[src/rtl/mul_div_unit.sv]
// Signed 32x32 multiply (radix-4 Booth) and divide (non-restoring) into a 64-bit Z result.
// Latency: MUL done 17 edges after capture, DIV 34, DIV by zero 1.
// Backpressure: none; start is accepted only in IDLE and ignored while an operation runs.
module mul_div_unit #(
    parameter int WIDTH = 32
) (
    input  logic             clock,
    input  logic             clear,
    input  logic             start,
    input  logic             op,
    input  logic [WIDTH-1:0] operand_a,
    input  logic [WIDTH-1:0] operand_b,
    output logic [WIDTH-1:0] z_hi,
    output logic [WIDTH-1:0] z_lo,
    output logic             busy,
    output logic             done,
    output logic             div_by_zero
);

    localparam int AW       = WIDTH + 2;
    localparam int CW       = $clog2(WIDTH + 1);
    localparam int MUL_ITER = WIDTH / 2;
    localparam int DIV_ITER = WIDTH;

    typedef enum logic [1:0] {IDLE, RUN, FIX, DONE} state_t;

    state_t          state_q, state_d;
    logic            op_q;
    logic            dz_q;
    logic            neg_q;
    logic            neg_a_q;
    logic            prev_q;
    logic [CW-1:0]   cnt_q;
    logic [AW-1:0]   acc_q;
    logic [WIDTH-1:0] mq_q;
    logic [WIDTH-1:0] m_q;

    logic [AW-1:0]    m_ext;
    logic [AW-1:0]    d_ext;
    logic [AW-1:0]    booth_add;
    logic [AW-1:0]    mul_sum;
    logic [AW-1:0]    div_shift;
    logic [AW-1:0]    div_new;
    logic [WIDTH-1:0] rem_fix;
    logic [WIDTH-1:0] q_out;
    logic [WIDTH-1:0] r_out;
    logic [WIDTH-1:0] a_mag;
    logic [WIDTH-1:0] b_mag;
    logic             accept;
    logic             iterate;

    assign m_ext = {{2{m_q[WIDTH-1]}}, m_q};
    assign d_ext = {2'b00, m_q};

    always_comb begin
        booth_add = '0;
        case ({mq_q[1:0], prev_q})
            3'b001, 3'b010: booth_add = m_ext;
            3'b011:         booth_add = m_ext << 1;
            3'b100:         booth_add = -(m_ext << 1);
            3'b101, 3'b110: booth_add = -m_ext;
            default:        booth_add = '0;
        endcase
    end

    assign mul_sum   = acc_q + booth_add;
    assign div_shift = {acc_q[AW-2:0], mq_q[WIDTH-1]};
    assign div_new   = acc_q[AW-1] ? (div_shift + d_ext) : (div_shift - d_ext);

    // Remainder fits in WIDTH bits once corrected, so the fix-up is done modulo 2^WIDTH.
    assign rem_fix = acc_q[WIDTH-1:0] + (acc_q[AW-1] ? m_q : '0);
    assign q_out   = neg_q   ? -mq_q    : mq_q;
    assign r_out   = neg_a_q ? -rem_fix : rem_fix;

    assign a_mag = operand_a[WIDTH-1] ? -operand_a : operand_a;
    assign b_mag = operand_b[WIDTH-1] ? -operand_b : operand_b;

    always_comb begin
        state_d = state_q;
        accept  = 1'b0;
        iterate = 1'b0;
        case (state_q)
            IDLE: begin
                if (start) begin
                    accept  = 1'b1;
                    state_d = RUN;
                end
            end
            RUN: begin
                if (op_q && dz_q) begin
                    state_d = DONE;
                end else if (!op_q && cnt_q == CW'(MUL_ITER)) begin
                    state_d = DONE;
                end else if (op_q && cnt_q == CW'(DIV_ITER)) begin
                    state_d = FIX;
                end else begin
                    iterate = 1'b1;
                end
            end
            FIX:     state_d = DONE;
            DONE:    state_d = IDLE;
            default: state_d = IDLE;
        endcase
    end

    always_ff @(posedge clock or negedge clear) begin
        if (!clear) begin
            state_q <= IDLE;
        end else begin
            state_q <= state_d;
        end
    end

    always_ff @(posedge clock or negedge clear) begin
        if (!clear) begin
            op_q        <= 1'b0;
            dz_q        <= 1'b0;
            neg_q       <= 1'b0;
            neg_a_q     <= 1'b0;
            prev_q      <= 1'b0;
            cnt_q       <= '0;
            acc_q       <= '0;
            mq_q        <= '0;
            m_q         <= '0;
            z_hi        <= '0;
            z_lo        <= '0;
            div_by_zero <= 1'b0;
        end else begin
            if (accept) begin
                op_q        <= op;
                dz_q        <= op && (operand_b == '0);
                neg_q       <= operand_a[WIDTH-1] ^ operand_b[WIDTH-1];
                neg_a_q     <= operand_a[WIDTH-1];
                prev_q      <= 1'b0;
                cnt_q       <= '0;
                acc_q       <= '0;
                div_by_zero <= 1'b0;
                if (op) begin
                    // A zero divisor keeps the raw dividend so it can be returned in z_hi.
                    mq_q <= (operand_b == '0) ? operand_a : a_mag;
                    m_q  <= b_mag;
                end else begin
                    mq_q <= operand_b;
                    m_q  <= operand_a;
                end
            end
            if (iterate) begin
                cnt_q <= cnt_q + 1'b1;
                if (op_q) begin
                    acc_q <= div_new;
                    mq_q  <= {mq_q[WIDTH-2:0], ~div_new[AW-1]};
                end else begin
                    acc_q  <= {{2{mul_sum[AW-1]}}, mul_sum[AW-1:2]};
                    mq_q   <= {mul_sum[1:0], mq_q[WIDTH-1:2]};
                    prev_q <= mq_q[1];
                end
            end
            if (state_q == RUN && state_d == DONE) begin
                if (op_q) begin
                    z_hi        <= mq_q;
                    z_lo        <= '1;
                    div_by_zero <= 1'b1;
                end else begin
                    z_hi <= acc_q[WIDTH-1:0];
                    z_lo <= mq_q;
                end
            end
            if (state_q == FIX) begin
                z_hi <= r_out;
                z_lo <= q_out;
            end
        end
    end

    assign busy = (state_q == RUN) || (state_q == FIX);
    assign done = (state_q == DONE);

endmodule

[config.mk]
export PLATFORM = asap7
export DESIGN_NAME = mul_div_unit
export DESIGN_NICKNAME = d
export VERILOG_FILES = /design/src/rtl/mul_div_unit.sv
export SDC_FILE = /design/constraint.sdc
export NUM_CORES = 1
export LEC_CHECK = 0
export BUFFER_PORTS_ARGS = -buffer_cell BUFx2_ASAP7_75t_R
export CAP_MARGIN = 0
export CORE_MARGIN = 1.2
export CORE_UTILIZATION = 57
export CORNER = WC
export CTS_CLUSTER_DIAMETER = 8
export DETAILED_ROUTE_END_ITERATION = 6
export GPL_TIMING_DRIVEN = 0
export HOLD_SLACK_MARGIN = 2.0
export PLACE_DENSITY = 0.82
export SLEW_MARGIN = 20
export SYNTH_ARGS = -nofsm -noshare
export SYNTH_HDL_FRONTEND = slang
export SYNTH_SLANG_ARGS = --single-unit
[constraint.sdc]
# times in ps, capacitances in fF
create_clock -name clock -period 850 [get_ports clock]
set_clock_uncertainty 15 [all_clocks]
set_input_delay 85 -clock clock [delete_from_list [all_inputs] [get_ports clock]]
set_output_delay 85 -clock clock [all_outputs]
set_load 1 [all_outputs]
# --- After elaboration in Yosys (flattened, before gate mapping) ---
# Cells that the tools add are included.
word_totals:
  reg_bits: 176
  out_inout_bits: 67
  memories: 0
  latch_bits: 0
  ramBits: 0
  word_cells: 92
  mem_bits_ro: 0
classes:
  mux: 41
  div_mod_pow: 0
  magnitude_cmp: 0
  n_reduce_logical: 13
  n_eq_ne: 12
  n_mul: 0
  shifts: 0
  n_bitwise: 2
  add_sub_neg: 11
ops:
  columns: ["op", "count"]
  rows:
  - ["$mux W32", 17]
  - ["$mux W34", 4]
  - ["$pmux W34 S4", 1]
  - ["$neg A32 Y32", 4]
  - ["$neg A34 Y34", 2]
  - ["$add A34 B32 Y34", 1]
  - ["$add A34 B34 Y34", 1]
  - ["$sub A34 B32 Y34", 1]
  - ["$add A32 B32 Y32", 1]
  - ["$logic_not A32 Y1", 1]
  - ["$mux W1", 12]
  - ["$mux W6", 2]
  - ["$eq A3 B3 Y1 const B", 3]
  - ["$mux W2", 4]
  - ["$pmux W2 S4", 1]
  - ["$add A6 B1 Y6 const B", 1]
  - ["$eq A2 B2 Y1 const B", 3]
  - ["$eq A3 B2 Y1 const B", 2]
  - ["$eq A6 B5 Y1 const B", 1]
  - ["$eq A6 B6 Y1 const B", 1]
  - ["$logic_and A1 B1 Y1", 5]
  - ["$reduce_bool A2 Y1", 2]
  - ["$reduce_or A2 Y1", 2]
  - ["$eq A3 B1 Y1 const B", 1]
  - ["6 further kinds", 6]

# --- Depth between registers and ports, before layout ---
# Gate-level depths: netlist of the first run.
depth:
  word_depth: 10
  ltp_mapped: 20
  depth_no_buf: 16

# --- Worst setup path before layout of the first run ---
# Ideal clock, no wire load.
synth_path:
  path_type: "flip-flop to flip-flop"
  from: "reg acc_q[33]"
  to: "reg acc_q[32]"
  path_stages_with_launch: 20
  arrival_ps: 936.9
  setup_ps: 13.2
  setup_slack_ps: -115.1
  path_buffers: 4
  period_less_slack_ps: 965.1
  path_cell_list: "DFFASRHQNx1 -> BUFx3 -> BUFx3 -> BUFx2 -> BUFx2 -> AND2x2 -> XNOR2x2 -> FAx1 -> NOR2x1 -> AO31x2 -> MAJx2 -> AO21x1 -> MAJx2 -> AO211x2 -> AND2x2 -> AO21x1 -> OR4x1 -> NAND2x1 -> XNOR2x2 -> AO221x1"
synth_between:
  elab_chain_len: 3
  word_cells_on_any_way: 4
  cone_classes: "add/sub (1); mux (3)"
synth_lines:
  columns: ["element", "line", "source"]
  rows:
  - ["start, declared", "34", "logic [AW-1:0] acc_q;"]
  - ["start signal, assigned", "150", "acc_q <= div_new;"]
  - ["start signal, assigned", "153", "acc_q <= {{2{mul_sum[AW-1]}}, mul_sum[AW-1:2]};"]
  - ["$add A34 B34 Y34 or $mux W34 (tied branches)", "66, 68", null]
  - ["$mux W34 *", "149", "if (op_q) begin"]
  - ["$mux W34 *", "147", "if (iterate) begin"]
# Every way passes the cells marked *; elsewhere a longest branch is shown, timed or not.
# A chain may end at the register's enable or synchronous reset.

# --- Worst setup path in the final report of the first run ---
layout_path:
  from: "reg prev_q"
  to: "reg acc_q[26]"
layout_between:
  elab_chain_len: 6
  word_cells_on_any_way: 12
  cone_classes: "add/sub (1); eq/ne (6); mux (3); reduce/logical (2)"
layout_lines:
  columns: ["element", "line", "source"]
  rows:
  - ["start, declared", "32", "logic prev_q;"]
  - ["start signal, assigned", "155", "prev_q <= mq_q[1];"]
  - ["$eq A3 B3 Y1 (tied with other cells)", "57", "case ({mq_q[1:0], prev_q})"]
  - ["$reduce_or A2 Y1", "57", null]
  - ["$pmux W34 S4 *", "57", null]
  - ["$add A34 B34 Y34 *", "66", "assign mul_sum = acc_q + booth_add;"]
  - ["$mux W34 *", "149", null]
  - ["$mux W34 *", "147", null]
# Marks and branches as above.

==> impl_metrics.ini, run 1 <==
[detailed_routing]
ant_nets = 0
first_pass_iters = 4
vias = 34957
wl_per_cell_um = 3.38
drtIter0Drc = 1196
wl_m3_um = 5920
totalWireLength_um = 12700
m4_length_um = 2630
vias_per_cell = 9.31
drc = 0
wl_m2_um = 3380

[clock_tree]
cts.sinks = 176
cts_buffers = 17
clockBufferDepth = 2
cts_tree = built
cts-root-buf = BUFx8
clk_pin_slew_worst_paths_ps = 26
clk_latency_ps = 133
htreeDepth = 4

[worst_setup_path]
end_kind = flip-flop
startpoint_type = flip-flop
critical_path_arrival_ps = 1023
path_max_fanout = 10
required_ps = 932
critPathKind = flip-flop to flip-flop

[global_route]
grt_pass1_vias = 29754
grt.overflow.total = 0
grt_start_max_net_pins = 43
grt_use_total_pct = 19.0
grt_pass1_wl_um = 17700

[sta]
timing.setup.tns_ps = -2122
finalSetupViolCount = 45
maxSlewHeadroom_pct = 35.5
fmax_ghz = 1.06
period_minus_slack_ps = 940
hold_slack_ps = 5.68
rsz0062_at_grt = yes
setup_ws_ps = -90.4
tightest_slew_ps = 206
finalHoldViolCount = 0
drv_slew = 0
period_share_pct = 111

[floorplan]
die_area_um2 = 759
start_util_pct = 57.8
ios = 135
core_um2 = 624
rows = 92
die_w_um = 27.6
fp.dieH_um = 27.6

[synthesis]
synth.avg_cell_area_um2 = 0.120
ys_seq_area_share_pct = 18.5
async_flop_share_pct = 100
synth_top_area_share_pct = 18.5
synth_cell_type_count = 46
syn_area_um2 = 361
ys_ff_latch = 176
synth.most_common_cell = AO21x1
synth_cells = 3015
yosysWarningCount = 1
synthTopCellsByCount = 337 x AO21x1, 248 x BUFx2, 248 x XNOR2x2
synth.area.top_cells = DFFASRHQNx1 18%, XNOR2x2 11%, AO21x1 8.2%
synth-main-ff-cell = DFFASRHQNx1
yosysTopAreaCell = DFFASRHQNx1

[worst_hold_path]
hold_path.class = input port to flip-flop

[cells_and_area]
area_growth_pct = 15.7
drive_gt1_share_pct = 47.5
finish.instance_area_um2 = 417
fin_nets = 3581
insertedDiodeCount = 0

[placement]
dp_hpwl_um = 9740
portBuffers = 131
place_area_um2 = 388
place.gp.congestion = 0.705
pre_cts_ws_ps = -147

[run]
max-cap-violations = 0

[outcome]
violations = setup timing
outcome = finished, violations left
## stage by stage
step	util [%]	instances
after floorplan	-	3190
after global placement	62.0	3552
after detailed placement	62.2	3556
after CTS	65.6	3681
after global routing	66.9	3754
final	66.9	3754
## layout make-up
class	instances	area, um^2
inverter	222	9.78
sequential	176	66.7
tie	176	7.70
multi-input combinational	2353	269
fill	3091	206
buffer	253	21.8
timing repair buffer	311	26.4
tap	231	6.74
clock buffer	17	5.31
clock inverter	15	4.11
## state kept, by name, summed over array words and instances (netlist names)
signal / count
acc_q: 34
cnt_q: 6
div_by_zero: 1
dz_q: 1
m_q: 32
mq_q: 32
neg_a_q: 1
neg_q: 1
op_q: 1
prev_q: 1
state_q: 2
z_hi: 32
z_lo: 32
## path summary, 6_finish.rpt
| kind | cells after the start | startpoint | endpoint | slack [ps] |
|---|---|---|---|---|
| worst max-delay path | 16 | prev_q | acc_q[26] | -90 |
| worst min-delay path | 4 | operand_b[11] | mq_q[11] | 6 |
| worst max register to register | 16 | prev_q | acc_q[26] | -90 |
| worst min register to register | 1 | z_lo[30] | z_lo[30] | 67 |
| max in group asynchronous | 5 | clear | z_hi[18] | 671 |
| min in group asynchronous | 4 | clear | cnt_q[4] | 10 |
## critical path, cell delays in order (launching register included)
cell and delay [ps]:
DFFASRHQNx1 106, BUFx3 42, XNOR2x2 62, BUFx2 61, OR2x2 52, INVx1 20, FAx1 39, MAJx2 55
MAJx2 46, OA211x2 53, OR3x1 54, AND3x4 45, OA211x2 56, OA211x2 64, OA21x2 45, XOR2x2 50
AO221x1 36
## per-layer routing
layer	vias to the layer above	share of wire, %	track usage [%]
M4	700	21	9.63
M1	11589	-	-
M7	-	0.13	0.183
M5	65	5.2	6.22
M2	18222	27	39.5
M3	4374	47	37.5
M6	7	0.56	0.169
## cell usage in the layout (no fill, tap or decap), types with 73 or more instances in the layout
cell and n:
NOR2x1 90, XNOR2x2 248, AND3x1 122, TIEHIx1 176, AO21x1 328, INVx1 218, AND2x2 161, BUFx2 444
OA211x2 142, OA21x2 137, DFFASRHQNx1 176, OR3x1 142, XOR2x2 73, OR2x2 119, NAND2x1 146
## what timing repair did
| action | CTS | global route |
|---|---|---|
| gates cloned | 2 | 2 |
| resized for setup | 118 | 75 |
| hold endpoints to repair | 50 | 1 |
| setup buffers | 96 | 76 |
| pin swaps | 106 | 107 |
| hold buffers | 4 | 1 |
| endpoints found under the setup margin | 47 | 53 |
## logic make-up (layout without fill, tap and decap cells)
family / after synthesis / in the layout / share of synthesized area (%)
AO/OA/AOI/OAI: 988 / 988 / 31.6
AND/OR/NAND/NOR: 986 / 986 / 25.3
buffers and inverters: 485 / 818 / 8.08
XOR/XNOR: 325 / 325 / 14.5
flip-flops: 176 / 176 / 18.5
adder cells (fa/ha/maj): 54 / 54 / 2.02
other: 1 / 176 / 0.0121
Power of run 1 is not shown: default switching activity piles up to over one toggle a cycle in this logic, so the estimate is an artifact.
==> run 2: changes to the inputs <==
--- a/config.mk
+++ b/config.mk
@@ -12,9 +12,8 @@
 export CORNER = WC
 export CTS_CLUSTER_DIAMETER = 8
 export DETAILED_ROUTE_END_ITERATION = 6
-export GPL_TIMING_DRIVEN = 0
 export HOLD_SLACK_MARGIN = 2.0
-export PLACE_DENSITY = 0.82
+export PLACE_DENSITY = 0.79
 export SLEW_MARGIN = 20
 export SYNTH_ARGS = -nofsm -noshare
 export SYNTH_HDL_FRONTEND = slang
==> impl_metrics.ini, run 2 (synthesis gave the netlist of run 1 again) <==
[placement]
portBuffers = 134
dp_hpwl_um = 8760
place.gp.congestion = 0.665
place_inst = 3870
pre_cts_ws_ps = -53.6

[detailed_routing]
first_pass_iters = 5
ant_nets = 0
drc = 0
vias_per_cell = 8.54
wl_per_cell_um = 2.79
drtIter0Drc = 1030
vias = 33650
totalWireLength_um = 11000

[cells_and_area]
area_growth_pct = 18.8
fillers = 2910
largest_reg_flops = 34
final_core_util_pct = 68.7
regMostFlops = acc_q
drive_gt1_share_pct = 49.5
final_cell_mix = 609 x BUFx2, 334 x AO21x1, 248 x XNOR2x2
insertedDiodeCount = 0
fin_nets = 3768
final_cells = 3941
layout_commonest_cell = BUFx2

[floorplan]
start_util_pct = 57.8
die_w_um = 27.6
core_um2 = 624
rows = 92
fp.dieH_um = 27.6
die_area_um2 = 759
ios = 135

[sta]
fmax_ghz = 1.12
period_share_pct = 105
tightest_slew_ps = 268
setup_ws_ps = -46.5
rsz0062_at_grt = yes
finalHoldViolCount = 0
drv_slew = 0
finalSetupViolCount = 28
period_minus_slack_ps = 897
hold_slack_ps = 7.46
maxSlewHeadroom_pct = 16.1

[worst_hold_path]
hold_path.class = input port to flip-flop

[worst_setup_path]
end_kind = flip-flop
startpoint_type = flip-flop
crit_path_cell_trace = BUFx6f -> NOR3x2 -> INVx2 -> FAx1 -> BUFx3 -> XOR2x2 -> XNOR2x2 -> OA211x2 -> OA211x2 -> AND5x2 -> AND3x1 -> AND5x1 -> AND5x2 -> AND5x1 -> AO21x1 -> XNOR2x2 -> OA222x2
required_ps = 925
critPathKind = flip-flop to flip-flop
path_max_fanout = 5
slowest_stage = DFFASRHQNx1
critPathMaxStageDelay_ps = 103
critical_path_arrival_ps = 971

[global_route]
grt_start_max_net_pins = 83
grt.overflow.total = 0
grt_pass1_vias = 29848
grt_use_total_pct = 16.8
grt_pass1_wl_um = 16300

[clock_tree]
clk_pin_slew_worst_paths_ps = 25
clockBufferDepth = 2
cts.sinks = 176
clk_latency_ps = 124
cts_buffers = 17
cts_tree = built
cts-root-buf = BUFx8
htreeDepth = 4

[outcome]
outcome = finished, violations left
violations = setup timing

[run]
max-cap-violations = 0
[run 2: changes by cell type in the layout (fill, tap and decap cells not counted), sizes merged]
cell | before | now
INV | 227 | 226
CKINVDC | 10 | 11
BUF | 581 | 768
[run 2: per-layer routing]
| layer | global-route usage (%) | vias to the layer above | wire length [um] |
|---|---|---|---|
| M1 | - | 11966 | - |
| M2 | 35.8 | 17766 | 3110 |
| M3 | 35.3 | 3491 | 5510 |
| M4 | 5.77 | 404 | 1880 |
| M5 | 4.91 | 21 | 480 |
| M6 | 0 | 2 | 20 |
| M7 | 0 | - | 2 |
[run 2: what timing repair did]
item | in CTS | in global routing
hold buffers | 3 | 0
setup buffers | 8 | 28
endpoints found under the setup margin | 40 | 38
endpoints found under the hold margin | 49 | 0
pin swaps | 34 | 52
cloned | 0 | 1
[run 2: cell type report]
cell class	instances	area, um^2	share of cell area (%)
Clock buffer	17	5.31	1.24
Clock inverter	15	4.48	1.04
Inverter	222	9.83	2.29
Multi-Input combinational cell	2353	267	62.3
Sequential cell	176	66.7	15.6
Tap cell	231	6.74	1.57
Tie cell	176	7.70	1.80
Timing Repair Buffer	751	60.7	14.2
[run 2: worst max-delay path: cells and delay by family, from the launching register on]
kind                     cells  cell delay (ps)
AND/OR/NAND/NOR              6              320
AO/OA/AOI/OAI                4              161
flip-flops                   1              103
adder cells (fa/ha/maj)      1               43
XOR/XNOR                     3              119
buffers and inverters        3              100
[run 2: metrics by stage]
step | TNS [ps] | instance area [um^2]
floorplan | -370 | 370
global placement | -525 | 413
detailed placement | -948 | 413
CTS | -572 | 425
global route | -1074 | 429
finish | -622 | 429
[run 2: path summary, 6_finish.rpt]
check | from | endpoint | slack, ps | cells after the start
worst max-delay path | m_q[0] | z_hi[31] | -47 | 17
worst min-delay path | operand_b[19] | mq_q[19] | 7 | 4
worst max register to register | m_q[0] | z_hi[31] | -47 | 17
worst min register to register | z_lo[23] | z_lo[23] | 66 | 1
max in group asynchronous | clear | z_lo[22] | 703 | 3
min in group asynchronous | clear | cnt_q[4] | 10 | 3
Power of run 2 is left out for the same reason.
==> run 3: changes to the inputs <==
--- a/config.mk
+++ b/config.mk
@@ -13,7 +13,7 @@
 export CTS_CLUSTER_DIAMETER = 8
 export DETAILED_ROUTE_END_ITERATION = 6
 export HOLD_SLACK_MARGIN = 2.0
-export PLACE_DENSITY = 0.79
+export PLACE_DENSITY = 0.91
 export SLEW_MARGIN = 20
 export SYNTH_ARGS = -nofsm -noshare
 export SYNTH_HDL_FRONTEND = slang
==> impl_metrics.ini, run 3 (synthesis gave the netlist of run 1 again) <==
[outcome]
outcome = finished, violations left
violations = setup timing

[placement]
dp_hpwl_um = 8510
place.gp.congestion = 0.659
place_inst = 3860
pre_cts_ws_ps = -70.1
portBuffers = 134

[detailed_routing]
drtIter0Drc = 1378
drc = 0
ant_nets = 0
vias_per_cell = 9.08
vias = 35764
wl_per_cell_um = 3.08
first_pass_iters = 5
totalWireLength_um = 12100

[sta]
finalSetupViolCount = 46
period_share_pct = 112
finalHoldViolCount = 0
drv_slew = 0
rsz0062_at_grt = yes
period_minus_slack_ps = 948
fmax_ghz = 1.05
tightest_slew_ps = 244
setup_ws_ps = -98.0
maxSlewHeadroom_pct = 23.7

[clock_tree]
cts.sinks = 176
clk_pin_slew_worst_paths_ps = 26
cts_buffers = 17
cts-root-buf = BUFx8
htreeDepth = 4
clk_latency_ps = 127
clockBufferDepth = 2
cts_tree = built

[global_route]
grt_use_total_pct = 17.6
grt_pass1_vias = 30370
grt_pass1_wl_um = 17000
grt_start_max_net_pins = 61
grt.overflow.total = 0

[floorplan]
core_um2 = 624
fp.dieH_um = 27.6
rows = 92
die_w_um = 27.6
start_util_pct = 57.8
die_area_um2 = 759
ios = 135

[worst_setup_path]
slowest_stage = DFFASRHQNx1
path_max_fanout = 6
critPathBufInv = 6
crit_family = compound AO/OA/AOI/OAI gates
crit_path_cell_trace = BUFx3 -> NOR3x2 -> INVx2 -> FAx1 -> INVx1 -> OA21x2 -> OR3x1 -> AOI21x1 -> OAI21x1 -> BUFx3 -> BUFx2 -> AOI211x1 -> AOI21x1 -> AND5x2 -> AND5x2 -> BUFx3 -> AND2x2 -> AO21x1 -> XOR2x2 -> OA21x2
startpoint_type = flip-flop
critical_path_arrival_ps = 1023
critPathKind = flip-flop to flip-flop
end_kind = flip-flop
critPathMaxStageDelay_ps = 106
required_ps = 925
cpMostUsedCell = BUFx3

[cells_and_area]
fin_nets = 3765
final_cell_mix = 608 x BUFx2, 333 x AO21x1, 248 x XNOR2x2
layout_commonest_cell = BUFx2
final_cells = 3938
insertedDiodeCount = 0
area_growth_pct = 18.8
drive_gt1_share_pct = 49.4
regMostFlops = acc_q
largest_reg_flops = 34

[worst_hold_path]
hold_path.class = input port to flip-flop

[run]
max-cap-violations = 0
run 3: changes by cell type in the layout (fill, tap and decap cells not counted), sizes merged:
| cell | previous run | this run |
|---|---|---|
| BUF | 768 | 764 |
| CKINVDC | 11 | 12 |
| NAND3 | 16 | 17 |
| INV | 226 | 225 |
run 3: worst paths after layout:
path                                     from       end  slack (ps)  cells past startpoint
worst max-delay path                   m_q[0]  z_hi[25]         -98                     20
worst min-delay path            operand_b[19]  mq_q[19]           4                      4
worst max register to register         m_q[0]  z_hi[25]         -98                     20
worst min register to register       z_lo[30]  z_lo[30]          66                      1
max in group asynchronous               clear  z_hi[17]         596                      7
min in group asynchronous               clear  z_hi[14]          19                      4
run 3: layout make-up:
cell class | count | area (um^2)
fill | 2278 | 195
inverter | 222 | 9.84
clock inverter | 15 | 4.51
tie | 176 | 7.70
sequential | 176 | 66.7
clock buffer | 17 | 5.31
multi-input combinational | 2354 | 267
tap | 231 | 6.74
timing repair buffer | 747 | 60.4
run 3: layer usage:
metal / vias to the layer above / share of wire, % / track usage, % / routed length [um]
M1: 11962 / - / - / -
M2: 18166 / 24 / 36.0 / 2960
M3: 4762 / 49 / 36.8 / 5920
M4: 829 / 20 / 7.00 / 2410
M5: 39 / 6.4 / 5.97 / 777
M6: 6 / 0.21 / 0.00806 / 26
M7: - / 0.25 / 0.110 / 30
run 3: what timing repair did:
item                                    4_1_cts  5_1_grt
hold endpoints to repair                     75        0
gates cloned                                  2        0
endpoints found under the setup margin       40       47
hold buffers                                  5        0
pin swaps                                    37       55
setup buffers                                22       17
run 3: worst register-to-register path, stage delays in order, from the launching register on:
cell         delay (ps)
DFFASRHQNx1         106
BUFx3                47
NOR3x2               22
INVx2                20
FAx1                 51
INVx1                44
OA21x2               50
OR3x1                52
AOI21x1              52
OAI21x1              33
BUFx3                36
BUFx2                29
AOI211x1             41
AOI21x1              34
AND5x2               51
AND5x2               46
BUFx3                38
AND2x2               31
AO21x1               34
XOR2x2               52
OA21x2               30
run 3: per-stage QoR:
step           hold slack, ps  area [um^2]  utilization (%)  TNS (ps)
2_1_floorplan            41.8          370                -      -370
3_3_place_gp             67.2          412             66.0      -886
3_5_place_dp             67.4          412             66.0     -1412
4_1_cts                  4.03          426             68.3      -748
5_1_grt                  3.00          429             68.7     -2762
6_report                 3.72          429             68.7     -2554
Power of run 3 is left out for the same reason.
